==> config.mk <==
export PLATFORM = asap7
export DESIGN_NAME = approx_add_err_monitor
export DESIGN_NICKNAME = d
export VERILOG_FILES = /design/src/rtl/approx_err_pkg.sv /design/src/rtl/approx_lower_or_add.sv /design/src/rtl/approx_add_err_monitor.sv
export SDC_FILE = /design/constraint.sdc
export NUM_CORES = 1
export LEC_CHECK = 0
export BUFFER_PORTS_ARGS = -buffer_cell BUFx2_ASAP7_75t_R
export CORE_ASPECT_RATIO = 1.4
export CORE_MARGIN = 3
export CORE_UTILIZATION = 60
export CORNER = BC
export DETAILED_ROUTE_END_ITERATION = 10
export PLACE_DENSITY = 0.87
export SLEW_MARGIN = 10
export SYNTH_ARGS = -nofsm -noshare
export SYNTH_HDL_FRONTEND = slang
export SYNTH_SLANG_ARGS = --single-unit
==> constraint.sdc <==
# times in ps, capacitances in fF
create_clock -name clk -period 365 [get_ports clk]
set_clock_uncertainty 10 [all_clocks]
set_input_delay 18.25 -clock clk [delete_from_list [all_inputs] [get_ports clk]]
set_output_delay 18.25 -clock clk [all_outputs]
set_load 5 [all_outputs]
==> src/rtl/approx_err_pkg.sv <==
// approx_err_pkg: shared FSM state type, drain depth and width helpers for the error monitor
package approx_err_pkg;
  typedef enum logic [1:0] {IDLE, RUN, DRAIN, DONE} fsm_state_t;
  localparam int DRAIN_CYC = 2;
  function automatic int ed_w(input int w);
    return w + 1;
  endfunction
  function automatic int cnt_w(input int w);
    return 2 * w + 1;
  endfunction
  function automatic int acc_w(input int w, input int p);
    return 2 * w + p + 2;
  endfunction
endpackage

==> src/rtl/approx_lower_or_add.sv <==
// approx_lower_or_add: lower-part-OR approximate adder, combinational
// Ports: a_i, b_i (W bits) operands; y_o (W+1 bits) approximate sum.
// The P low bits are a plain OR; the upper part is an exact adder whose
// carry-in is the AND of the top approximated bit pair (0 when P=0).
module approx_lower_or_add #(
  parameter int W = 6,
  parameter int P = 3
) (
  input  logic [W-1:0] a_i,
  input  logic [W-1:0] b_i,
  output logic [W:0]   y_o
);
  logic [W:0] cy;
  assign cy[0] = 1'b0;
  for (genvar i = 0; i < W; i++) begin : g_bit
    if (i < P) begin : g_or
      assign y_o[i]  = a_i[i] | b_i[i];
      assign cy[i+1] = (i == P - 1) ? (a_i[i] & b_i[i]) : 1'b0;
    end else begin : g_add
      assign y_o[i]  = a_i[i] ^ b_i[i] ^ cy[i];
      assign cy[i+1] = (a_i[i] & b_i[i]) | ((a_i[i] ^ b_i[i]) & cy[i]);
    end
  end
  assign y_o[W] = cy[W];
endmodule

==> src/rtl/approx_add_err_monitor.sv <==
// approx_add_err_monitor: exhaustive sweep of an approximate adder, accumulating error metrics
// Ports: clk, rst (sync, active-high); start, abort control; busy, done status;
// err_count, sum_abs_err, max_abs_err results (held until the next accepted start).
// Optional: define APPROX_ERR_BIAS_EN to add sum_signed_err, the signed sum of errors.
module approx_add_err_monitor
  import approx_err_pkg::*;
#(
  parameter int W     = 6,
  parameter int P     = 3,
  parameter int ACC_W = acc_w(W, P)
) (
  input  logic                  clk,
  input  logic                  rst,
  input  logic                  start,
  input  logic                  abort,
  output logic                  busy,
  output logic                  done,
  output logic [cnt_w(W)-1:0]   err_count,
  output logic [ACC_W-1:0]      sum_abs_err,
  output logic [ed_w(W)-1:0]    max_abs_err
`ifdef APPROX_ERR_BIAS_EN
  ,output logic signed [ACC_W:0] sum_signed_err
`endif
);
  localparam int CW = 2 * W;
  localparam int NW = cnt_w(W);
  localparam int EW = ed_w(W);
  localparam logic [1:0] DLAST = 2'(DRAIN_CYC - 1);
  fsm_state_t     state_q;
  logic [CW-1:0]  cnt_q;
  logic [1:0]     dcnt_q;
  logic           busy_q, done_q;
  logic [W:0]     y_app, y_ex, ya_q, ye_q;
  logic           v1_q, v2_q, nz_q;
  logic [W+1:0]   e_d, e_q;
  logic [EW-1:0]  ae, max_q;
  logic [NW-1:0]  err_q;
  logic [NW:0]    err_n;
  logic [ACC_W-1:0] sabs_q;
  logic [ACC_W:0]   sabs_n;
  logic           clr, kill, run_ok;
  // Control: sweep counter {A,B}, drain countdown and registered status
  always_ff @(posedge clk) begin
    if (rst) begin
      state_q <= IDLE;
      cnt_q   <= '0;
      dcnt_q  <= '0;
      busy_q  <= 1'b0;
      done_q  <= 1'b0;
    end else begin
      done_q <= 1'b0;
      case (state_q)
        IDLE: if (start) begin
          state_q <= RUN;
          cnt_q   <= '0;
          busy_q  <= 1'b1;
        end
        RUN: if (abort) begin
          state_q <= IDLE;
          busy_q  <= 1'b0;
        end else begin
          cnt_q <= (&cnt_q) ? cnt_q : cnt_q + CW'(1);
          if (&cnt_q) begin
            state_q <= DRAIN;
            dcnt_q  <= '0;
          end
        end
        DRAIN: if (abort) begin
          state_q <= IDLE;
          busy_q  <= 1'b0;
        end else if (dcnt_q == DLAST) begin
          state_q <= DONE;
          busy_q  <= 1'b0;
          done_q  <= 1'b1;
        end else begin
          dcnt_q <= dcnt_q + 2'd1;
        end
        default: state_q <= IDLE;
      endcase
    end
  end
  approx_lower_or_add #(.W(W), .P(P)) u_app (
    .a_i(cnt_q[CW-1:W]),
    .b_i(cnt_q[W-1:0]),
    .y_o(y_app)
  );
  assign y_ex   = {1'b0, cnt_q[CW-1:W]} + {1'b0, cnt_q[W-1:0]};
  assign clr    = (state_q == IDLE) && start;
  assign kill   = abort && ((state_q == RUN) || (state_q == DRAIN));
  assign run_ok = (state_q == RUN) && !abort;
  assign e_d    = {1'b0, ya_q} - {1'b0, ye_q};
  assign ae     = e_q[W+1] ? (~e_q[W:0] + EW'(1)) : e_q[W:0];
  assign err_n  = {1'b0, err_q} + (NW+1)'(nz_q);
  assign sabs_n = {1'b0, sabs_q} + (ACC_W+1)'(ae);
`ifdef APPROX_ERR_BIAS_EN
  logic signed [ACC_W:0]   ssum_q;
  logic signed [ACC_W+1:0] ssum_n;
  assign ssum_n = {ssum_q[ACC_W], ssum_q} + {{(ACC_W-W){e_q[W+1]}}, e_q};
  // Signed saturation: clamp to the extreme matching the true sign on overflow
  always_ff @(posedge clk) begin
    if (rst || clr) ssum_q <= '0;
    else if (v2_q)
      ssum_q <= (ssum_n[ACC_W+1] != ssum_n[ACC_W])
        ? (ssum_n[ACC_W+1] ? {1'b1, {ACC_W{1'b0}}} : {1'b0, {ACC_W{1'b1}}})
        : ssum_n[ACC_W:0];
  end
  assign sum_signed_err = ssum_q;
`endif
  // Datapath: stage 1 sums, stage 2 error, then accumulate with saturation
  always_ff @(posedge clk) begin
    if (rst) begin
      v1_q   <= 1'b0;
      v2_q   <= 1'b0;
      ya_q   <= '0;
      ye_q   <= '0;
      e_q    <= '0;
      nz_q   <= 1'b0;
      err_q  <= '0;
      sabs_q <= '0;
      max_q  <= '0;
    end else begin
      v1_q <= run_ok;
      ya_q <= y_app;
      ye_q <= y_ex;
      v2_q <= v1_q && !kill;
      e_q  <= e_d;
      nz_q <= |e_d;
      if (clr) begin
        err_q  <= '0;
        sabs_q <= '0;
        max_q  <= '0;
      end else if (v2_q) begin
        err_q  <= err_n[NW] ? '1 : err_n[NW-1:0];
        sabs_q <= sabs_n[ACC_W] ? '1 : sabs_n[ACC_W-1:0];
        max_q  <= (ae > max_q) ? ae : max_q;
      end
    end
  end
  assign busy        = busy_q;
  assign done        = done_q;
  assign err_count   = err_q;
  assign sum_abs_err = sabs_q;
  assign max_abs_err = max_q;
endmodule
==> out/metrics.csv, run 1 <==
stage,metric,value,unit
synth,syn nets,515,
run_status,outcome,completed,
routing,Vias/cell,6.47,
floorplanning,core area,104,µm²
routing,drt first pass iters,2,
power_and_ir_drop,Power Density,8940,nW/µm²
cts,largest buffer count on any clock path,2,
synth,synth warn,1,
timing,Rel. slew slack,47.7,%
worst_setup_path,Worst EP arrival,356,ps
floorplanning,Die Height,18.3,µm
floorplanning,die extent in x,14.8,µm
worst_setup_path,crit path kind,reg -> reg,
worst_setup_path,CP max FO,14,
power_and_ir_drop,switching power,0.145,mW
power_and_ir_drop,switching portion of total power,22.7,%
synth,Gate Count Post-Synth,497,
cts,post-CTS sizing,0,
grt,first-pass GRT wire length,1840,µm
synth,top cell type by total area after synthesis,DFFHQNx1,
timing,Max Slew Vio Count,0,
synth,Mapped Area,64.9,µm²
routing,WL M2,397,µm
placement,DP Cell Count,614,
timing,worst-margin pin slew,167,ps
synth,largest cells by area after synthesis,"DFFHQNx1, XNOR2x2, INVx1, NOR2x1, AO21x1",
timing,Highest Clock Rate,3050,MHz
floorplanning,Initial Utilization,62.4,%
routing,routed wl M4,56,µm
cts,CTS H-tree lvls,3,
worst_setup_path,"Data required, critical path",394,ps
cts,worst-skew pair later-pin latency,47,ps
placement,pre-CTS WS,37.2,ps
finish,final cell utilization of the core,68.8,%
power_and_ir_drop,Comb pwr share,7.9,%
routing,drt total wl,1130,µm
grt,Total GRT Usage,5.12,%
cts,CTS tree,built,
finish,# diodes,0,
cts,TritonCTS Buffers,9,
routing,WL/cell,1.79,µm
power_and_ir_drop,part of the power in registers,52.7,%
synth,Post-synth ARST share,0,%
routing,initial detailed-routing violation count,97,
power_and_ir_drop,Clock power frac,39.4,%
power_and_ir_drop,Tot Pwr,0.639,mW
timing,fin crit share,89.8,%
cts,Worst-path clk slew,18,ps
timing,Period minus WS final,328,ps
routing,DRC,0,
routing,antenna-violating nets left,0,
placement,placer congestion estimate,0.556,
routing,vias,4082,
worst_setup_path,CP endpoint kind,flop,
synth,sequential share of the synthesized area,35.9,%
timing,Final WS setup,37.4,ps
synth,Synth top area share,35.9,%
power_and_ir_drop,Int Pwr,0.494,mW
routing,Max Used Layer,M5,
cts,root buf cell,BUFx4,
power_and_ir_drop,Worst VDD drop,2.70,mV
finish,Non-Filler Instances,631,
floorplanning,# IOs,43,
power_and_ir_drop,Leakage,47.6,nW
synth,Netlist cell types,41,
synth,synthesized area per cell,0.131,µm²
grt,grt ovf,0,
min_path,worst min path class,in -> reg,
finish,share of cells above drive strength 1,34.4,%
timing,RSZ-0062 raised after global routing,false,
synth,Yosys reg bits,80,
timing,setup TNS,0,ps
finish,Fill cells,504,
finish,Area growth syn-to-layout,10.1,%
floorplanning,die area,271,µm²
grt,largest net degree at the start of global routing,34,
routing,M3 WL,644,µm
synth,Synth Flop Type,DFFHQNx1,
finish,Final Net Count,557,
placement,Buffers on Ports,42,
timing,Hold Fails Final Rpt,0,
cts,CTS sink cnt,80,
worst_setup_path,startpoint types,flop,
floorplanning,Row Count,44,
timing,Final setup viols,0,
placement,dpl hpwl,912,µm
grt,vias in the first global route,4144,
flow_run,Max Cap Viol,0,
[state kept, by name, indices dropped and copies added, names as in the netlist]
| name | count |
|---|---|
| busy | 1 |
| cnt_q | 12 |
| dcnt_q | 2 |
| done | 1 |
| e_q | 8 |
| err_count | 13 |
| max_abs_err | 7 |
| nz_q | 1 |
| state_q | 2 |
| sum_abs_err | 17 |
| v1_q | 1 |
| v2_q | 1 |
| ya_q | 7 |
| ye_q | 7 |
[worst max-delay path, stage by stage (launching register included)]
cell      delay, ps
DFFHQNx1         52
BUFx3            24
AND5x1           30
AO21x1           16
XNOR2x2          34
XNOR2x1          18
OR4x1            28
OR4x1            26
OA211x2          45
NAND2x1          14
OA211x2          21
[area by class of cell]
type | instances | area (µm²) | share of cell area, %
multi-input combinational | 319 | 36.4 | 50.9
sequential | 80 | 23.3 | 32.6
timing repair buffer | 49 | 3.65 | 5.10
inverter | 80 | 3.50 | 4.90
tap | 88 | 2.57 | 3.59
clock buffer | 15 | 2.06 | 2.88
[synthesized netlist by cell type (2+ instances only)]
library cell and instances:
OR3x2 2, AO21x1 34, FAx1 14, DFFHQNx1 80, AND3x1 7, OA21x2 28, AOI21x1 14, AOI221x1 6
OR2x2 9, XNOR2x1 3, MAJx2 9, INVx1 80, AO31x2 4, OA211x2 5, NOR3x1 2, OR4x1 14
BUFx2 11, OR3x1 29, NAND2x1 13, NOR2x1 40, XNOR2x2 31, AND2x2 25, AND2x4 2, XOR2x2 3
AND4x1 3, BUFx4f 2, BUFx6f 4, OAI21x1 9, OR5x1 2
[worst paths after layout]
path	slack, ps	end	from	cells after the start
min reg2reg	28	v2_q$_SDFF_PP0_	v1_q$_SDFF_PP0_	2
max	37	max_abs_err[0]$_SDFFE_PP0P_	e_q[0]$_SDFF_PP0_	10
min	3	state_q[1]$_SDFFE_PP0P_	abort	4
max reg2reg	37	max_abs_err[0]$_SDFFE_PP0P_	e_q[0]$_SDFF_PP0_	10
[cell families after synthesis]
family	after synthesis	synth area share (%)
flip-flops	80	35.9
XOR/XNOR	37	9.21
AO/OA/AOI/OAI	107	19.0
AND/OR/NAND/NOR	152	21.6
buffers and inverters	98	8.02
adder cells (fa/ha/maj)	23	6.22
[layer usage]
layer / global-route usage (%) / vias up
M1: - / 1682
M2: 9.31 / 2229
M3: 12.1 / 138
M4: 1.51 / 33
M5: 1.49 / 0
M6: 0 / 0
M7: 0 / -
[placed cells by master, fill, tap and decap left out, types with 2 or more instances in the layout]
cell type / n
NOR3x1: 2
AND4x1: 3
DFFHQNx1: 80
BUFx3: 5
OR5x1: 2
XNOR2x2: 31
FAx1: 14
OA211x2: 5
AND2x4: 2
AO21x1: 34
OR2x2: 9
NAND2x1: 13
BUFx2: 44
AOI21x1: 14
AOI221x1: 6
XOR2x2: 3
NOR2x1: 40
AND2x2: 25
OR3x1: 29
BUFx4f: 4
MAJx2: 9
INVx1: 80
BUFx4: 9
OAI21x1: 9
AND3x1: 7
AO31x2: 4
OR3x2: 2
OR4x1: 14
XNOR2x1: 3
OA21x2: 28
[power by group through the flow]
stage          Combinational, mW  Sequential, mW  Clock [mW]
2_1_floorplan             0.0472           0.349           0
3_3_place_gp              0.0492           0.349           0
3_5_place_dp              0.0499           0.349           0
4_1_cts                   0.0505           0.337       0.254
5_1_grt                   0.0527           0.336       0.264
6_report                  0.0505           0.337       0.252
[through the flow]
stage	instance area, µm²	hold WS (ps)
6_report	71.5	2.67
5_1_grt	71.5	0.977
4_1_cts	71.5	0.913
3_5_place_dp	69.3	27.8
3_3_place_gp	69.3	27.7
2_1_floorplan	64.9	12.3
[timing repair]
action | CTS | global route
hold buffers | 2 | 0
endpoints found under the hold margin | 6 | 0
setup buffers | 0 | 0
Note: power is estimated with default switching activity, not from simulation.
==> run 2, diff against run 1 <==
REMOVE_ABC_BUFFERS = 1   (was default)
==> out/metrics.csv, run 2 (synthesis gave the netlist of run 1 again) <==
stage,metric,value,unit,change
floorplanning,die area,271,µm²,unchanged
cts,CTS sink cnt,80,,unchanged
worst_setup_path,CP endpoint kind,flop,,unchanged
finish,area taken by flip-flops and latches,23.3,µm²,unchanged
power_and_ir_drop,Leakage,47.5,nW,was 47.6 nW
finish,Final Net Count,560,,was 557
worst_setup_path,CP max FO,7,,was 14
power_and_ir_drop,Comb pwr share,8.3,%,was 7.9%
placement,placer congestion estimate,0.545,,was 0.556
floorplanning,Row Count,44,,unchanged
power_and_ir_drop,Power Density,8630,nW/µm²,was 8940 nW/µm²
power_and_ir_drop,switching portion of total power,24.6,%,was 22.7%
run_status,outcome,completed,,unchanged
timing,setup TNS,0,ps,unchanged
timing,Final setup viols,0,,unchanged
timing,worst-margin pin slew,110,ps,was 167 ps
routing,DRC,0,,unchanged
cts,largest buffer count on any clock path,2,,unchanged
cts,Worst-path clk slew,20,ps,was 18 ps
grt,largest net degree at the start of global routing,23,,was 34
cts,worst-skew pair later-pin latency,48,ps,was 47 ps
worst_setup_path,CP Buf/Inv Count,2,,was 1
worst_setup_path,cell family with most CP delay,adder cells,,was simple AND/OR/NAND/NOR gates
routing,antenna-violating nets left,0,,unchanged
placement,Buffers on Ports,42,,unchanged
grt,first-pass GRT wire length,1810,µm,was 1840 µm
worst_setup_path,critical path cell sequence,NOR2x1 > XNOR2x2 > INVx1 > FAx1 > INVx1 > MAJx2 > AO221x2 > AO31x2 > MAJx2 > OR4x1 > XNOR2x2 > AO21x1,,was BUFx3 > AND5x1 > AO21x1 > XNOR2x2 > XNOR2x1 > OR4x1 > OR4x1 > OA211x2 > NAND2x1 > OA211x2
cts,Post-CTS Setup Inserts,0,,unchanged
routing,drt first pass iters,4,,was 2
cts,CTS tree,built,,unchanged
grt,grt ovf,0,,unchanged
cts,root buf cell,BUFx4,,unchanged
cts,TritonCTS Buffers,9,,unchanged
floorplanning,die extent in x,14.8,µm,unchanged
min_path,worst min path class,in -> reg,,unchanged
finish,max reg flops,17,,unchanged
finish,most frequent cells in the layout,"INVx1, DFFHQNx1, BUFx2, NOR2x1, AO21x1",,unchanged
finish,Multi-input gate area,36.4,µm²,unchanged
timing,Period minus WS final,320,ps,was 328 ps
power_and_ir_drop,Tot Pwr,0.617,mW,was 0.639 mW
timing,Final WS setup,45.3,ps,was 37.4 ps
finish,Fill cells,517,,was 504
finish,# diodes,0,,unchanged
routing,WL/cell,1.72,µm,was 1.79 µm
finish,Area growth syn-to-layout,10.2,%,was 10.1%
routing,drt total wl,1100,µm,was 1130 µm
grt,Total GRT Usage,5.04,%,was 5.12%
power_and_ir_drop,Int Pwr,0.465,mW,was 0.494 mW
worst_setup_path,"Data required, critical path",396,ps,was 394 ps
power_and_ir_drop,Worst VDD drop,2.61,mV,was 2.70 mV
placement,pre-CTS WS,41.4,ps,was 37.2 ps
worst_setup_path,Slowest cell on crit path,DFFHQNx1,,unchanged
floorplanning,Initial Utilization,62.4,%,unchanged
finish,Non-Filler Instances,635,,was 631
worst_setup_path,Worst EP arrival,351,ps,was 356 ps
routing,Vias/cell,6.50,,was 6.47
power_and_ir_drop,Clock power frac,37.1,%,was 39.4%
floorplanning,Die Height,18.3,µm,unchanged
timing,Hold Fails Final Rpt,0,,unchanged
timing,Rel. slew slack,65.7,%,was 47.7%
worst_setup_path,crit path kind,reg -> reg,,unchanged
cts,CTS H-tree lvls,3,,unchanged
power_and_ir_drop,part of the power in registers,54.5,%,was 52.7%
timing,Highest Clock Rate,3130,MHz,was 3050 MHz
timing,fin crit share,87.6,%,was 89.8%
placement,DP Cell Count,616,,was 614
finish,share of cells above drive strength 1,34.9,%,was 34.4%
grt,vias in the first global route,3996,,"was 4,144"
floorplanning,core area,104,µm²,unchanged
timing,RSZ-0062 raised after global routing,false,,unchanged
floorplanning,# IOs,43,,unchanged
placement,dpl hpwl,886,µm,was 912 µm
flow_run,Max Cap Viol,0,,unchanged
routing,initial detailed-routing violation count,87,,was 97
timing,Max Slew Vio Count,0,,unchanged
worst_setup_path,largest stage delay on the critical path,56,ps,was 52 ps
power_and_ir_drop,switching power,0.152,mW,was 0.145 mW
worst_setup_path,startpoint types,flop,,unchanged
routing,vias,4130,,"was 4,082"
run 2: cell types whose count changed in the layout (fill, tap and decap cells not counted):
cell | previous run | this run
BUFx2 | 44 | 46
BUFx4f | 4 | 1
INVx6 | 0 | 1
BUFx24 | 1 | 0
BUFx12 | 1 | 2
INVx3 | 0 | 2
BUFx3 | 5 | 7
run 2: path summary, 6_finish.rpt:
check	depth (start not counted)	slack [ps]	startpoint	endpoint
max	12	45	e_q[0]$_SDFF_PP0_	sum_abs_err[14]$_SDFFE_PP0P_
min	5	3	start	state_q[0]$_SDFFE_PP0P_
max reg2reg	12	45	e_q[0]$_SDFF_PP0_	sum_abs_err[14]$_SDFFE_PP0P_
min reg2reg	2	28	v1_q$_SDFF_PP0_	v2_q$_SDFF_PP0_
run 2: cell type report:
class | instances | area share (%)
inverter | 80 | 4.89
timing repair buffer | 52 | 5.45
sequential | 80 | 32.6
clock inverter | 3 | 0.367
tap | 88 | 3.59
clock buffer | 13 | 2.20
multi-input combinational | 319 | 50.9
run 2: worst register-to-register path, stage by stage, from the launching register on:
cell and delay (ps):
DFFHQNx1 56, NOR2x1 19, XNOR2x2 29, INVx1 13
FAx1 24, INVx1 12, MAJx2 24, AO221x2 27
AO31x2 18, MAJx2 21, OR4x1 28, XNOR2x2 21
AO21x1 13
run 2: power groups by stage:
stage	combinational (mW)	sequential, mW	clock, mW
4_1_cts	0.0515	0.337	0.231
2_1_floorplan	0.0380	0.351	0
3_3_place_gp	0.0499	0.349	0
5_1_grt	0.0535	0.336	0.241
3_5_place_dp	0.0506	0.349	0
6_report	0.0514	0.336	0.229
run 2: through the flow:
stage	hold WS, ps	area (µm²)	util, %
6_report	2.60	71.5	68.8
5_1_grt	1.60	71.5	68.8
4_1_cts	0.471	71.5	68.8
3_5_place_dp	28.0	69.4	66.8
3_3_place_gp	27.9	69.4	66.8
2_1_floorplan	2.98	63.2	-
run 2: routing by layer:
layer	part of all wire [%]	global-route usage [%]	routed length, µm
M2	35	9.50	381
M4	6.2	1.56	68
M6	0	0	0
M5	2.6	1.40	29
M3	56	11.6	615
M7	0	0	0
run 2: repair_timing:
item	4_1_cts	5_1_grt
resized for setup	0	0
hold buffers	3	0
hold endpoints to repair	23	0
==> run 3, diff against run 2 <==
MAX_ROUTING_LAYER = M5   (was default)
RECOVER_POWER = 100   (was default)
==> out/metrics.csv, run 3 (synthesis gave the netlist of run 1 again) <==
stage,metric,value,unit,change
routing,Vias/cell,6.50,,about the same
grt,vias in the first global route,4032,,"was 3,996"
timing,worst-margin pin slew,112,ps,was 110 ps
worst_setup_path,cell count along the critical path,10,,was 12
finish,Area growth syn-to-layout,9.82,%,was 10.2%
floorplanning,Initial Utilization,62.4,%,unchanged
routing,WL/cell,1.74,µm,was 1.72 µm
floorplanning,core area,104,µm²,unchanged
worst_setup_path,flop-to-flop setup slack,36,ps,was 45 ps
grt,largest net degree at the start of global routing,23,,unchanged
floorplanning,die area,271,µm²,unchanged
cts,worst-skew pair later-pin latency,47,ps,was 48 ps
power_and_ir_drop,Leakage,47.2,nW,was 47.5 nW
placement,pre-CTS WS,41.7,ps,was 41.4 ps
routing,drt total wl,1110,µm,was 1100 µm
placement,placer congestion estimate,0.596,,was 0.545
routing,M3 WL,614,µm,was 615 µm
timing,RSZ-0062 raised after global routing,false,,unchanged
floorplanning,die extent in x,14.8,µm,unchanged
cts,CTS H-tree lvls,3,,unchanged
worst_setup_path,CP max FO,14,,was 7
cts,CTS sink cnt,80,,unchanged
worst_setup_path,CP Buf/Inv Count,1,,was 2
timing,setup TNS,0,ps,unchanged
flow_run,Max Cap Viol,0,,unchanged
timing,Period minus WS final,329,ps,was 320 ps
worst_setup_path,reg2reg start,e_q[0]$_SDFF_PP0_,,unchanged
worst_setup_path,Crit Reg-Reg Endpoint,max_abs_err[0]$_SDFFE_PP0P_,,was sum_abs_err[14]$_SDFFE_PP0P_
worst_setup_path,cell family with most CP delay,simple AND/OR/NAND/NOR gates,,was adder cells
worst_setup_path,startpoint types,flop,,unchanged
grt,grt ovf,0,,unchanged
worst_setup_path,CP endpoint kind,flop,,unchanged
run_status,outcome,completed,,unchanged
power_and_ir_drop,Power Density,8450,nW/µm²,was 8630 nW/µm²
min_path,worst min path class,in -> reg,,unchanged
placement,dpl hpwl,894,µm,was 886 µm
routing,routed wl M4,68,µm,unchanged
timing,Final setup viols,0,,unchanged
routing,drt first pass iters,3,,was 4
worst_setup_path,Slowest cell on crit path,DFFHQNx1,,unchanged
worst_setup_path,CP Launch Point,e_q[0]$_SDFF_PP0_,,unchanged
timing,worst hold slack,2.52,ps,was 2.60 ps
routing,DRC,0,,unchanged
timing,Max Slew Vio Count,0,,unchanged
routing,WL M2,390,µm,was 381 µm
worst_setup_path,crit path kind,reg -> reg,,unchanged
timing,Hold Fails Final Rpt,0,,unchanged
finish,# diodes,0,,unchanged
worst_setup_path,critical path cell sequence,BUFx2 > AND4x2 > OR3x1 > NAND2x2 > AO222x2 > OR4x1 > OR4x1 > OA211x2 > NAND2x1 > OA211x2,,was NOR2x1 > XNOR2x2 > INVx1 > FAx1 > INVx1 > MAJx2 > AO221x2 > AO31x2 > MAJx2 > OR4x1 > XNOR2x2 > AO21x1
timing,Final WS setup,35.5,ps,was 45.3 ps
worst_setup_path,Reg2Reg Depth,10,,was 12
timing,Highest Clock Rate,3040,MHz,was 3130 MHz
finish,max reg flops,17,,unchanged
grt,first-pass GRT wire length,1800,µm,was 1810 µm
grt,Total GRT Usage,6.49,%,was 5.04%
cts,largest buffer count on any clock path,2,,unchanged
finish,Final Net Count,560,,unchanged
floorplanning,Row Count,44,,unchanged
cts,root buf cell,BUFx4,,unchanged
floorplanning,# IOs,43,,unchanged
cts,TritonCTS Buffers,9,,unchanged
routing,antenna-violating nets left,0,,unchanged
cts,Worst-path clk slew,18,ps,was 20 ps
worst_setup_path,largest stage delay on the critical path,55,ps,was 56 ps
placement,Buffers on Ports,42,,unchanged
floorplanning,Die Height,18.3,µm,unchanged
placement,DP Cell Count,616,,unchanged
power_and_ir_drop,Worst VDD drop,2.76,mV,was 2.61 mV
worst_setup_path,Worst EP arrival,358,ps,was 351 ps
cts,CTS tree,built,,unchanged
finish,most frequent cells in the layout,"INVx1, DFFHQNx1, BUFx2, NOR2x1, AO21x1",,unchanged
finish,Non-Filler Instances,634,,was 635
timing,Rel. slew slack,65.1,%,was 65.7%
timing,fin crit share,90.3,%,was 87.6%
worst_setup_path,"Data required, critical path",394,ps,was 396 ps
routing,initial detailed-routing violation count,58,,was 87
cts,post-CTS sizing,0,,unchanged
finish,share of cells above drive strength 1,34.6,%,was 34.9%
worst_setup_path,CP endpoint,max_abs_err[0]$_SDFFE_PP0P_,,was sum_abs_err[14]$_SDFFE_PP0P_
routing,vias,4122,,"was 4,130"
[run 3: changes by cell type in the layout (fill, tap and decap cells not counted), sizes merged]
cell	previous run	this run
BUF	65	66
INV	83	81
[run 3: final cells by class]
class | count | area (µm²)
Multi-Input combinational cell | 319 | 36.3
Fill cell | 512 | 32.7
Sequential cell | 80 | 23.3
Timing Repair Buffer | 52 | 3.85
Inverter | 80 | 3.50
Tap cell | 88 | 2.57
Clock buffer | 14 | 1.57
Clock inverter | 1 | 0.102
[run 3: worst register-to-register path, stage by stage, from the launching register on]
cell	delay, ps
DFFHQNx1	55
BUFx2	28
AND4x2	30
OR3x1	22
NAND2x2	12
AO222x2	31
OR4x1	30
OR4x1	25
OA211x2	45
NAND2x1	14
OA211x2	21
[run 3: how the worst min path moves through the flow]
stage                    start                      end  slack [ps]  cells past startpoint
2_1_floorplan              rst   cnt_q[10]$_SDFFE_PP0P_           3                      1
4_1_cts                  abort  state_q[1]$_SDFFE_PP0P_         0.4                      4
6_report                 abort  state_q[1]$_SDFFE_PP0P_           3                      4
3_5_place_dp   v1_q$_SDFF_PP0_          v2_q$_SDFF_PP0_          28                      2
5_1_grt                  abort  state_q[1]$_SDFFE_PP0P_           2                      4
3_3_place_gp   v1_q$_SDFF_PP0_          v2_q$_SDFF_PP0_          28                      2
[run 3: timing repair]
| action | CTS | global route |
|---|---|---|
| hold buffers | 3 | 0 |
| endpoints found under the hold margin | 23 | 0 |
| setup buffers | 0 | 0 |
| endpoints found under the setup margin | 0 | 0 |
[run 3: layer usage]
| metal | global-route usage (%) | up-vias | share of wire (%) |
|---|---|---|---|
| M7 | - | - | 0 |
| M1 | - | 1688 | - |
| M6 | - | 0 | 0 |
| M3 | 11.5 | 162 | 56 |
| M5 | 1.51 | 0 | 2.9 |
| M4 | 1.51 | 37 | 6.2 |
| M2 | 9.24 | 2235 | 35 |
[run 3: where the power goes]
| group | switching, mW | internal (mW) | total (mW) |
|---|---|---|---|
| Combinational | 0.0301 | 0.0210 | 0.0512 |
| Sequential | 0.00332 | 0.333 | 0.337 |
| Clock | 0.111 | 0.103 | 0.214 |
[run 3: per-stage QoR]
step	utilization (%)	power, mW	instance area, µm²
after floorplan	-	0.389	63.2
after global placement	66.8	0.399	69.4
after detailed placement	66.8	0.400	69.4
after CTS	68.6	0.604	71.3
after global routing	68.6	0.614	71.3
final	68.6	0.602	71.3
